==> config.mk <==
export PLATFORM = asap7
export DESIGN_NAME = health_scan_scheduler
export DESIGN_NICKNAME = d
export VERILOG_FILES = /design/src/rtl/health_scan_scheduler.sv
export SDC_FILE = /design/constraint.sdc
export NUM_CORES = 1
export LEC_CHECK = 0
export BUFFER_PORTS_ARGS = -buffer_cell BUFx2_ASAP7_75t_R
export CORE_ASPECT_RATIO = 0.8
export CORE_MARGIN = 1
export CORE_UTILIZATION = 33
export CORNER = BC
export CTS_BUF_LIST = BUFx16f_ASAP7_75t_R
export CTS_CLUSTER_DIAMETER = 50
export CTS_CLUSTER_SIZE = 30
export DETAILED_ROUTE_END_ITERATION = 8
export GPL_TIMING_DRIVEN = 0
export PLACE_DENSITY = 0.63
export SLEW_MARGIN = 20
export SYNTH_ARGS = -nofsm -noshare
export SYNTH_HDL_FRONTEND = slang
export SYNTH_SLANG_ARGS = --single-unit
==> constraint.sdc <==
# times in ps, capacitances in fF
create_clock -name clk -period 225 [get_ports clk]
set_clock_uncertainty 15 [all_clocks]
set_input_delay 11.25 -clock clk [delete_from_list [all_inputs] [get_ports clk]]
set_output_delay 11.25 -clock clk [all_outputs]
set_load 5 [all_outputs]
==> src/rtl/health_scan_scheduler.sv <==
// health_scan_scheduler: round-robin sensor scan, per-channel debounce, latched alarm reporting.
// Define HEALTH_SCAN_ROUND_STAMP_EN to add the alarm_round stamp output.
module health_scan_scheduler #(
    parameter int DEBOUNCE = 3,
    parameter int PERIOD = 100,
    parameter int TIMEOUT = 16
) (
    input  logic        clk,
    input  logic        rst,
    input  logic        scan_en,
    input  logic        clr_alarm,
    output logic        sns_req,
    output logic [2:0]  sns_sel,
    input  logic        sns_ack,
    input  logic [4:0]  abn_flags,
    output logic        alarm_valid,
    input  logic        alarm_ready,
    output logic [2:0]  alarm_chan,
    output logic [4:0]  alarm_mask,
`ifdef HEALTH_SCAN_ROUND_STAMP_EN
    output logic [15:0] alarm_round,
`endif
    output logic        timeout_err
);
    typedef enum logic [2:0] {IDLE, REQ, EVAL, REPORT, WAIT} state_t;
    localparam int TW = $clog2(TIMEOUT);
    localparam int PW = $clog2(PERIOD + 1);
    localparam logic [3:0] DEB = 4'(DEBOUNCE);
    state_t state, stateNext;
    logic [2:0] ch;
    logic [TW-1:0] tmoCnt;
    logic [PW-1:0] perCnt;
    logic [3:0] debCnt [5];
    logic [3:0] evalCnt;
    logic sample, tmoHit, perHit, confirm, advance;
    assign tmoHit = tmoCnt == TW'(TIMEOUT - 1);
    assign perHit = perCnt == PW'(PERIOD - 1);
    assign evalCnt = sample ? (debCnt[ch] == DEB ? DEB : debCnt[ch] + 4'd1) : 4'd0;
    assign confirm = state == EVAL && evalCnt == DEB && !alarm_mask[ch];
    assign sns_req = state == REQ;
    assign sns_sel = sns_req ? ch : 3'd0;
    assign alarm_valid = state == REPORT;
    assign alarm_chan = alarm_valid ? ch : 3'd0;
    // Advancing to the next channel is a transition action, not a state of its own.
    always_comb begin
        stateNext = state;
        advance = 1'b0;
        case (state)
            IDLE: stateNext = scan_en ? REQ : IDLE;
            REQ: begin
                stateNext = sns_ack ? EVAL : REQ;
                advance = !sns_ack && tmoHit;
            end
            EVAL: begin
                stateNext = confirm ? REPORT : EVAL;
                advance = !confirm;
            end
            REPORT: advance = alarm_ready;
            WAIT: stateNext = !scan_en ? IDLE : perHit ? REQ : WAIT;
            default: stateNext = IDLE;
        endcase
        if (advance) stateNext = ch != 3'd4 ? REQ : scan_en ? WAIT : IDLE;
    end
    always_ff @(posedge clk) begin
        if (rst) begin
            state <= IDLE;
            ch <= '0;
            tmoCnt <= '0;
            perCnt <= '0;
            sample <= 1'b0;
            alarm_mask <= '0;
            timeout_err <= 1'b0;
            for (int i = 0; i < 5; i++) debCnt[i] <= '0;
        end else begin
            state <= stateNext;
            tmoCnt <= state == REQ && !tmoHit ? tmoCnt + 1'b1 : '0;
            perCnt <= state == WAIT ? perCnt + 1'b1 : '0;
            if (sns_req && sns_ack) sample <= abn_flags[ch];
            if (advance) ch <= ch == 3'd4 ? 3'd0 : ch + 3'd1;
            if (clr_alarm) begin
                alarm_mask <= '0;
                timeout_err <= 1'b0;
                for (int i = 0; i < 5; i++) debCnt[i] <= '0;
            end
            // Updates from the current cycle override a coincident clear.
            if (state == EVAL) debCnt[ch] <= evalCnt;
            if (confirm) alarm_mask[ch] <= 1'b1;
            if (state == REQ && advance) timeout_err <= 1'b1;
        end
    end
`ifdef HEALTH_SCAN_ROUND_STAMP_EN
    logic [15:0] roundCnt;
    always_ff @(posedge clk) begin
        if (rst || clr_alarm) roundCnt <= '0;
        else if (advance && ch == 3'd4) roundCnt <= roundCnt + 16'd1;
        if (rst) alarm_round <= '0;
        else if (confirm) alarm_round <= roundCnt;
    end
`endif
endmodule

==> impl_metrics.toml, run 1 <==
[pwr]
p_switching_w = 0.000345
peakVddDrop_v = 0.00720
pwr-share-clk_pct = 51.5
internal_power_w = 0.00101
power_frac_seq_pct = 30.8
p_leak_nw = 40.2
combPwrFrac_pct = 17.7
powerDensity_nw_per_um2 = 23700
swShare_pct = 25.4

[final_layout]
finalInstanceArea_um2 = 57.1
fill_cells = 654
drive_gt1_share_pct = 36.3
multi_input_area_um2 = 26.0
layout_commonest_cell = "DFFHQNx1"
antenna_cells = 0
layout.nets = 438
syn_to_final_growth_pct = 22.6
final_cell_count_no_fill = 510
regArea_um2 = 17.2
layout_common_cells = "DFFHQNx1 (58), BUFx2 (46), NAND2x1 (38)"

[critical_path]
worstPathCellList = "BUFx12, BUFx12f, NAND2x2, AO33x2, AO221x1, OR4x1, BUFx6f, OR3x1, OAI22x1"
crit_path_max_incr_delay_ps = 38
regToRegSetupSlack_ps = -31
worstRegToRegCells = 9
cp_num_buf_inv = 3
critical_path.top_delay_family = "compound AO/OA/AOI/OAI gates"
critPathLaunchType = "register"
cp_max_fo = 8
required_ps = 236
worstPathArrival_ps = 267
cp_slowest_cell = "DFFHQNx1"
crit-reg2reg-capture = "alarm_mask[2]"
cp-end-kind = "register"
crit_type = "register to register"

[run_status]
violations = "setup timing"
outcome = "finished with violations"

[placement]
io_buffers = 23
post_dp_cell_area_um2 = 51.0
dp_cells = 473
place_congestion = 0.564
dp_hpwl_um = 767

[grt]
grt_usage_pct = 6.77
grt_max_degree = 12
grt_pass1_wl_um = 1650
first_global_vias = 3339
overflow = 0

[sta]
rsz0062_at_grt = "yes"
hold_viol = 0
fmax_ghz = 3.91
fin_crit_ps = 256
drv_slew = 0
finalSetupViolCount = 46
tightest_slew_ps = 55.2
worst_slack_ps = -30.8
min_period_over_period_pct = 114
slew_headroom_pct = 82.8

[detailed_routing]
ant_nets = 0
vias = 3610
drt-pass1-iter-count = 4
wl_per_cell_um = 2.04
viasPerCell = 7.08
drt_iter0_markers = 82
routed_wl_um = 1040
remaining_drc_errors = 0

[min_path]
hold_class = "input port to register"
hold_start = "scan_en"
whs_path_depth = 4
min_to = "state[2]"

[die]
io_pins = 25
die_h_um = 12.6
die_w_um = 15.3
die_area_um2 = 193
core_um2 = 139
initial_core_util_pct = 33.4
num_rows = 39

[logic_synthesis]
synthArstFlopShare_pct = 0
ys.flop_type = "DFFHQNx1"
syn-cell-area_um2 = 46.6
synth-seq-cells = 59
synthDistinctLibCells = 34
syn-instance-count = 372
seq_area_frac_synth_pct = 36.9
yosysWarnings = 1
syn_avg_cell_area_um2 = 0.125
synth_fp_nets = 383

[cts]
cts_made_buffers = 9
cts.htree.levels = 3
clockBufferDepth = 2
clk_pin_slew_worst_paths_ps = 8
cts_tree = "done"
clockRootBuffer = "BUFx16f"
clkSinkCount = 59
clkLatencyLatePin_ps = 38

[job]
cap_violations = 0
[power groups by stage]
stage | Sequential, W | Combinational, W | Clock (W)
2_1_floorplan | 0.000427 | 0.000180 | 0
3_3_place_gp | 0.000428 | 0.000207 | 0
3_5_place_dp | 0.000428 | 0.000208 | 0
4_1_cts | 0.000418 | 0.000236 | 0.000703
5_1_grt | 0.000417 | 0.000249 | 0.000716
6_report | 0.000418 | 0.000240 | 0.000699
[timing repair]
item / in CTS / in global routing
pin swaps: 13 / 6
endpoints found under the setup margin: 46 / 46
hold buffers: 11 / 0
resized for setup: 12 / 1
setup buffers: 9 / 1
hold endpoints to repair: 9 / 0
cloned: 1 / 0
[layer usage]
layer / track usage [%] / part of all wire (%) / vias to the layer above / wire [um]
M1: - / - / 1402 / -
M6: 0 / 0 / 0 / 0
M7: 0 / 0 / - / 0
M5: 2.00 / 1.9 / 0 / 20
M3: 12.0 / 45 / 211 / 470
M2: 17.4 / 43 / 1975 / 450
M4: 1.95 / 9.4 / 22 / 98
[area by class of cell]
cell class | instances | area share [%]
inverter | 37 | 3.04
timing repair buffer | 45 | 6.07
sequential | 59 | 30.1
multi-input combinational | 254 | 45.5
clock buffer | 12 | 6.74
tap | 78 | 3.98
clock inverter | 4 | 0.510
buffer | 21 | 4.03
[cells by family after synthesis]
| logic type | count (synthesis) | share of synthesized area [%] |
|---|---|---|
| buffers and inverters | 59 | 8.11 |
| and+or+nand+nor | 161 | 31.6 |
| DFF | 59 | 36.9 |
| xor gates and xnor gates | 4 | 1.38 |
| AOI/OAI and AO/OA | 89 | 22.0 |
[worst register-to-register path: cells and delay by family, from the launching register on]
kind / cells / stage delay (ps)
AO/OA/AOI/OAI: 3 / 70
AND/OR/NAND/NOR: 3 / 63
flip-flops: 1 / 38
buffers and inverters: 3 / 59
[how the worst max path moves through the flow]
stage	startpoint	end	slack, ps	cells after the start
2_1_floorplan	register	alarm_mask[1]	-27	8
3_3_place_gp	register	register	-50	8
3_5_place_dp	register	register	-50	8
4_1_cts	register	alarm_mask[2]	-27	9
5_1_grt	register	alarm_mask[1]	-34	9
6_report	register	alarm_mask[2]	-31	9
[Yosys cell counts, types with 6 or more instances]
cell,instances,area [um2]
AND4x1,6,0.612
OA211x2,12,1.40
NAND2x1,40,3.50
OR4x1,6,0.612
INVx1,36,1.57
OAI21x1,23,2.68
OR3x1,35,3.06
DFFHQNx1,59,17.2
OA21x2,7,0.714
NOR2x1,6,0.525
AOI21x1,10,1.17
AND2x2,32,2.80
AO21x1,21,1.84
AND3x1,21,1.84
BUFx2,16,1.17
[registers in the layout, summed over array words and instances (netlist names), named ones only]
signal and count:
perCnt 7, state 3, ch 3, alarm_mask 5, debCnt 32, tmoCnt 4
timeout_err 1, sample 1
[metrics by stage]
step                setup slack (ps)  power (W)  hold slack (ps)  setup TNS [ps]  util [%]
floorplan                      -26.7   0.000607             7.18            -443         -
global placement               -50.2   0.000635             17.5           -1279      36.6
detailed placement             -49.6   0.000636             17.0           -1291      36.6
CTS                            -27.1    0.00136             1.76            -958      40.9
global route                   -33.6    0.00138             2.42           -1225      41.0
finish                         -30.8    0.00136             2.91           -1057      41.0
Note: power is estimated with default switching activity, not from simulation.
==> run 2, diff against run 1 <==
- HOLD_SLACK_MARGIN: default -> 15.0
==> run 2 against run 1 <==
Compared with the run above:
- clock power about the same
- highest routed layer unchanged
- clock-buffer cell count unchanged
- maximum frequency up 0.39%
- combinational power about the same
- routed wire length up 0.87%
- the flow still finishes with violations (setup timing)
- critical path depth unchanged
- sequential power about the same
- critical path type unchanged
- total power up 0.30%
- core utilization up 0.47 points
==> impl_metrics.toml, run 2 (same netlist as run 1, synthesis figures left out) <==
[run_status]
outcome = "finished with violations"
violations = "setup timing"

[die]
die_area_um2 = 193
die_h_um = 12.6
core_um2 = 139
initial_core_util_pct = 33.4
io_pins = 25
num_rows = 39
die_w_um = 15.3

[critical_path]
cp_slowest_cell = "DFFHQNx1"
worstRegToRegCells = 9
critPathLaunchType = "register"
cp-end-kind = "register"
cp_num_buf_inv = 3
crit-reg2reg-capture = "alarm_mask[2]"
crit_type = "register to register"
worstPathCellList = "BUFx12, BUFx12f, NAND2x2, AO33x2, AO221x1, OR4x1, BUFx6f, OR3x1, OAI22x1"
critical_path.top_delay_family = "compound AO/OA/AOI/OAI gates"
cp_max_fo = 8
crit_path_max_incr_delay_ps = 38
worstPathArrival_ps = 267
regToRegSetupSlack_ps = -30
required_ps = 237

[cts]
clk_pin_slew_worst_paths_ps = 8
clockBufferDepth = 2
clkSinkCount = 59
cts_tree = "done"
clockRootBuffer = "BUFx16f"
cts_made_buffers = 9
clkLatencyLatePin_ps = 39
cts.htree.levels = 3

[detailed_routing]
wl_per_cell_um = 2.02
drt-pass1-iter-count = 4
vias = 3627
routed_wl_um = 1050
drt_iter0_markers = 81
m3_length_um = 474
wl_m4_um = 103
highest_layer = "M5"
ant_nets = 0
routedLengthm2_um = 446
viasPerCell = 6.99
remaining_drc_errors = 0

[final_layout]
drive_gt1_share_pct = 37.6
top_register = "debCnt"
top_regs = "debCnt x32, perCnt x7, alarm_mask x5"
antenna_cells = 0
syn_to_final_growth_pct = 24.0
layout_commonest_cell = "DFFHQNx1"
layout.nets = 447
layout_common_cells = "DFFHQNx1 (58), BUFx2 (55), NAND2x1 (38)"
largest_register_ffs = 32

[placement]
io_buffers = 23
pre_cts_slack_ps = -49.6
dp_hpwl_um = 767
place_congestion = 0.564

[sta]
fin_crit_ps = 255
min_period_over_period_pct = 113
drv_slew = 0
slew_headroom_pct = 82.8
hold_viol = 0
worst_slack_ps = -29.8
tns_ps = -1081
rsz0062_at_grt = "yes"
tightest_slew_ps = 55.1
finalSetupViolCount = 46
fmax_ghz = 3.92
hold_slack_ps = 18.8

[pwr]
power.total_w = 0.00136
pwr-share-clk_pct = 51.5
internal_power_w = 0.00101
powerDensity_nw_per_um2 = 23500
peakVddDrop_v = 0.00721
power_frac_seq_pct = 30.7
p_leak_nw = 40.6
combPwrFrac_pct = 17.9
swShare_pct = 25.5
p_switching_w = 0.000347

[job]
cap_violations = 0

[grt]
grt_usage_pct = 6.83
grt_pass1_wl_um = 1670
grt_max_degree = 12
first_global_vias = 3382
overflow = 0

[min_path]
min_to = "alarm_mask[3]"
hold_start = "clr_alarm"
whs_path_depth = 6
hold_class = "input port to register"
==> run 2: per-layer routing <==
metal / up-vias / global-route usage, %
M1: 1420 / -
M2: 1959 / 17.5
M3: 224 / 12.1
M4: 24 / 1.95
M5: 0 / 2.04
M6: 0 / 0
M7: - / 0
==> run 2: area by class of cell <==
class	instances	area (um2)
Fill cell	662	81.5
Multi-Input combinational cell	254	26.0
Sequential cell	59	17.2
Timing Repair Buffer	54	4.13
Clock buffer	12	3.85
Buffer	21	2.30
Tap cell	78	2.27
Inverter	37	1.74
Clock inverter	4	0.292
==> run 2: power groups by stage <==
| stage | Clock [W] | Combinational [W] | Sequential [W] |
|---|---|---|---|
| finish | 0.000700 | 0.000243 | 0.000417 |
| detailed placement | 0 | 0.000208 | 0.000428 |
| global placement | 0 | 0.000207 | 0.000428 |
| CTS | 0.000703 | 0.000239 | 0.000418 |
| global route | 0.000715 | 0.000252 | 0.000417 |
| floorplan | 0 | 0.000180 | 0.000427 |
==> run 2: timing repair <==
action	in CTS	in global routing
setup endpoints to repair	46	46
hold buffers	20	0
setup buffers	9	1
pin swaps	13	6
resized for setup	12	1
endpoints found under the hold margin	16	0
gates cloned	1	0
==> run 2: worst max path at each step <==
stage / cells past startpoint / slack (ps) / from / to
after global routing: 9 / -34 / register / alarm_mask[2]
after global placement: 8 / -50 / register / register
after floorplan: 8 / -27 / register / alarm_mask[1]
final: 9 / -30 / register / alarm_mask[2]
after detailed placement: 8 / -50 / register / register
after CTS: 9 / -27 / register / alarm_mask[2]
==> run 2: tightest hold or removal path: cells and delay by family <==
kind            cells  cell delay (ps)
buf+inv             5               52
compound gates      1               17
==> run 2: through the flow <==
stage / utilization [%] / cell area [um2] / cells
final: 41.5 / 57.8 / 519
after global routing: 41.5 / 57.8 / 519
after CTS: 41.4 / 57.7 / 518
after detailed placement: 36.6 / 51.0 / 473
after global placement: 36.6 / 51.0 / 473
after floorplan: - / 47.0 / 372
==> run 3, diff against run 2 <==
--- a/config.mk
+++ b/config.mk
@@ -7,5 +7,5 @@
 export LEC_CHECK = 0
 export BUFFER_PORTS_ARGS = -buffer_cell BUFx2_ASAP7_75t_R
-export CORE_ASPECT_RATIO = 0.8
+export CORE_ASPECT_RATIO = 1.1
 export CORE_MARGIN = 1
 export CORE_UTILIZATION = 33
==> constraint.sdc (replaced) <==
# times in ps, capacitances in fF
create_clock -name clk -period 225 [get_ports clk]
set_clock_uncertainty 15 [all_clocks]
set_input_delay 33.75 -clock clk [delete_from_list [all_inputs] [get_ports clk]]
set_output_delay 33.75 -clock clk [all_outputs]
set_load 5 [all_outputs]
==> run 3 against run 2 <==
Compared with the run above:
- the run still ends with setup timing unresolved
- critical path type unchanged
- cell count grew 0.39%
- via count shrank 4.1%
- sequential share of layout area grew 0.35 points
- sequential power is essentially flat
- clock power shrank 18%
- global-route usage shrank 0.31 points
- largest power group unchanged
- highest routed layer unchanged
==> impl_metrics.toml, run 3 (same netlist as run 1, synthesis figures left out) <==
[critical_path]
crit_type = "register to register"
worstRegToRegCells = 9
cp_num_buf_inv = 3
required_ps = 235
crit_path_max_incr_delay_ps = 38
worstPathArrival_ps = 267
regToRegSetupSlack_ps = -32
cp_max_fo = 8
cp-end-kind = "register"
crit-reg2reg-capture = "alarm_mask[0]"
worstPathCellList = "BUFx12, BUFx12f, NAND2x2, AO33x2, AO221x1, OR4x1, BUFx6f, OR3x1, OAI22x1"
critPathLaunchType = "register"
critical_path.top_delay_family = "compound AO/OA/AOI/OAI gates"
cp_slowest_cell = "DFFHQNx1"

[min_path]
min_to = "sample"
hold_class = "input port to register"
whs_path_depth = 3
hold_start = "abn_flags[4]"

[job]
cap_violations = 0

[sta]
drv_slew = 0
slew_headroom_pct = 82.3
hold_viol = 0
fmax_ghz = 3.89
fin_crit_ps = 257
tightest_slew_ps = 56.7
finalSetupViolCount = 46
tns_ps = -1117
min_period_over_period_pct = 114
rsz0062_at_grt = "yes"
worst_slack_ps = -32.0

[die]
die_w_um = 13.3
initial_core_util_pct = 34.0
io_pins = 25
core_um2 = 137
die_area_um2 = 193
die_h_um = 14.5
num_rows = 45

[cts]
clk_pin_slew_worst_paths_ps = 8
clkLatencyLatePin_ps = 37
cts_made_buffers = 9
clockRootBuffer = "BUFx16f"
cts.htree.levels = 3
clockBufferDepth = 2
cts_tree = "done"
clkSinkCount = 59

[final_layout]
layout.nets = 437
syn_to_final_growth_pct = 22.7
largest_register_ffs = 32
layout_commonest_cell = "DFFHQNx1"
top_regs = "debCnt x32, perCnt x7, alarm_mask x5"
drive_gt1_share_pct = 36.2
top_register = "debCnt"
layout_common_cells = "DFFHQNx1 (57), NAND2x1 (38), INVx1 (35), BUFx2 (35), OR3x1 (35)"
antenna_cells = 0

[grt]
grt_max_degree = 11
overflow = 0
grt_pass1_wl_um = 1600
first_global_vias = 3222
grt_usage_pct = 6.52

[placement]
pre_cts_slack_ps = -49.5
dp_hpwl_um = 748
io_buffers = 23
place_congestion = 0.558

[pwr]
p_leak_nw = 40.5
peakVddDrop_v = 0.00598
powerDensity_nw_per_um2 = 21700

[run_status]
violations = "setup timing"
outcome = "finished with violations"

[detailed_routing]
ant_nets = 0
drt_iter0_markers = 83
vias = 3477
wl_per_cell_um = 1.93
routed_wl_um = 1000
remaining_drc_errors = 0
viasPerCell = 6.67
drt-pass1-iter-count = 4
## run 3: changes by cell type in the layout (fill, tap and decap cells not counted), moves of 2 or more
cell	before	now
BUFx4f	2	4
BUFx2	55	35
BUFx6f	5	7
BUFx16f	12	9
INVx2	3	5
BUFx3	11	16
## run 3: area by class of cell
class	instances	area, um2
buffer	22	2.48
timing repair buffer	43	3.72
clock inverter	7	0.452
inverter	37	1.74
sequential	59	17.2
tap	90	2.62
multi-input combinational	254	26.0
clock buffer	9	2.89
fill	703	80.0
## run 3: how the worst max path moves through the flow
stage	slack, ps	end	start	cells past startpoint
2_1_floorplan	-27	alarm_mask[1]	register	8
3_5_place_dp	-50	register	register	8
3_3_place_gp	-52	ch[0]	register	8
4_1_cts	-28	alarm_mask[0]	register	9
6_report	-32	alarm_mask[0]	register	9
5_1_grt	-36	alarm_mask[2]	register	9
## run 3: repair_timing
| action | in CTS | in global routing |
|---|---|---|
| gates resized for setup | 16 | 9 |
| hold endpoints to repair | 8 | 0 |
| setup buffers | 9 | 5 |
| pin swaps | 17 | 7 |
| setup endpoints to repair | 52 | 52 |
| gates cloned | 1 | 0 |
| hold buffers | 5 | 0 |
## run 3: worst reg2reg max path: stages (launching register included)
cell	delay, ps
DFFHQNx1	38
BUFx12	21
BUFx12f	21
NAND2x2	7
AO33x2	30
AO221x1	27
OR4x1	30
BUFx6f	17
OR3x1	26
OAI22x1	12
## run 3: routing by layer
| layer | vias up | GRT usage, % | wire [um] |
|---|---|---|---|
| M3 | 158 | 13.5 | 517 |
| M4 | 33 | 1.89 | 70 |
| M2 | 1886 | 14.4 | 397 |
| M1 | 1400 | - | - |
| M5 | 0 | 1.74 | 18 |
| M6 | 0 | 0 | 0 |
| M7 | - | 0 | 0 |
## run 3: per-stage QoR
stage	hold slack (ps)	utilization, %	area, um2	cells	power, W
global route	19.7	41.7	57.2	521	0.00127
CTS	19.7	41.2	56.5	516	0.00123
detailed placement	20.7	37.4	51.4	485	0.000636
finish	20.2	41.7	57.2	521	0.00124
floorplan	19.0	-	47.0	372	0.000607
global placement	20.0	37.4	51.4	485	0.000636
## run 3: power breakdown
part	switching, W	internal (W)	total (W)
logic	0.000130	0.000120	0.000250
registers	0.00000612	0.000412	0.000418
clock network	0.000197	0.000374	0.000571
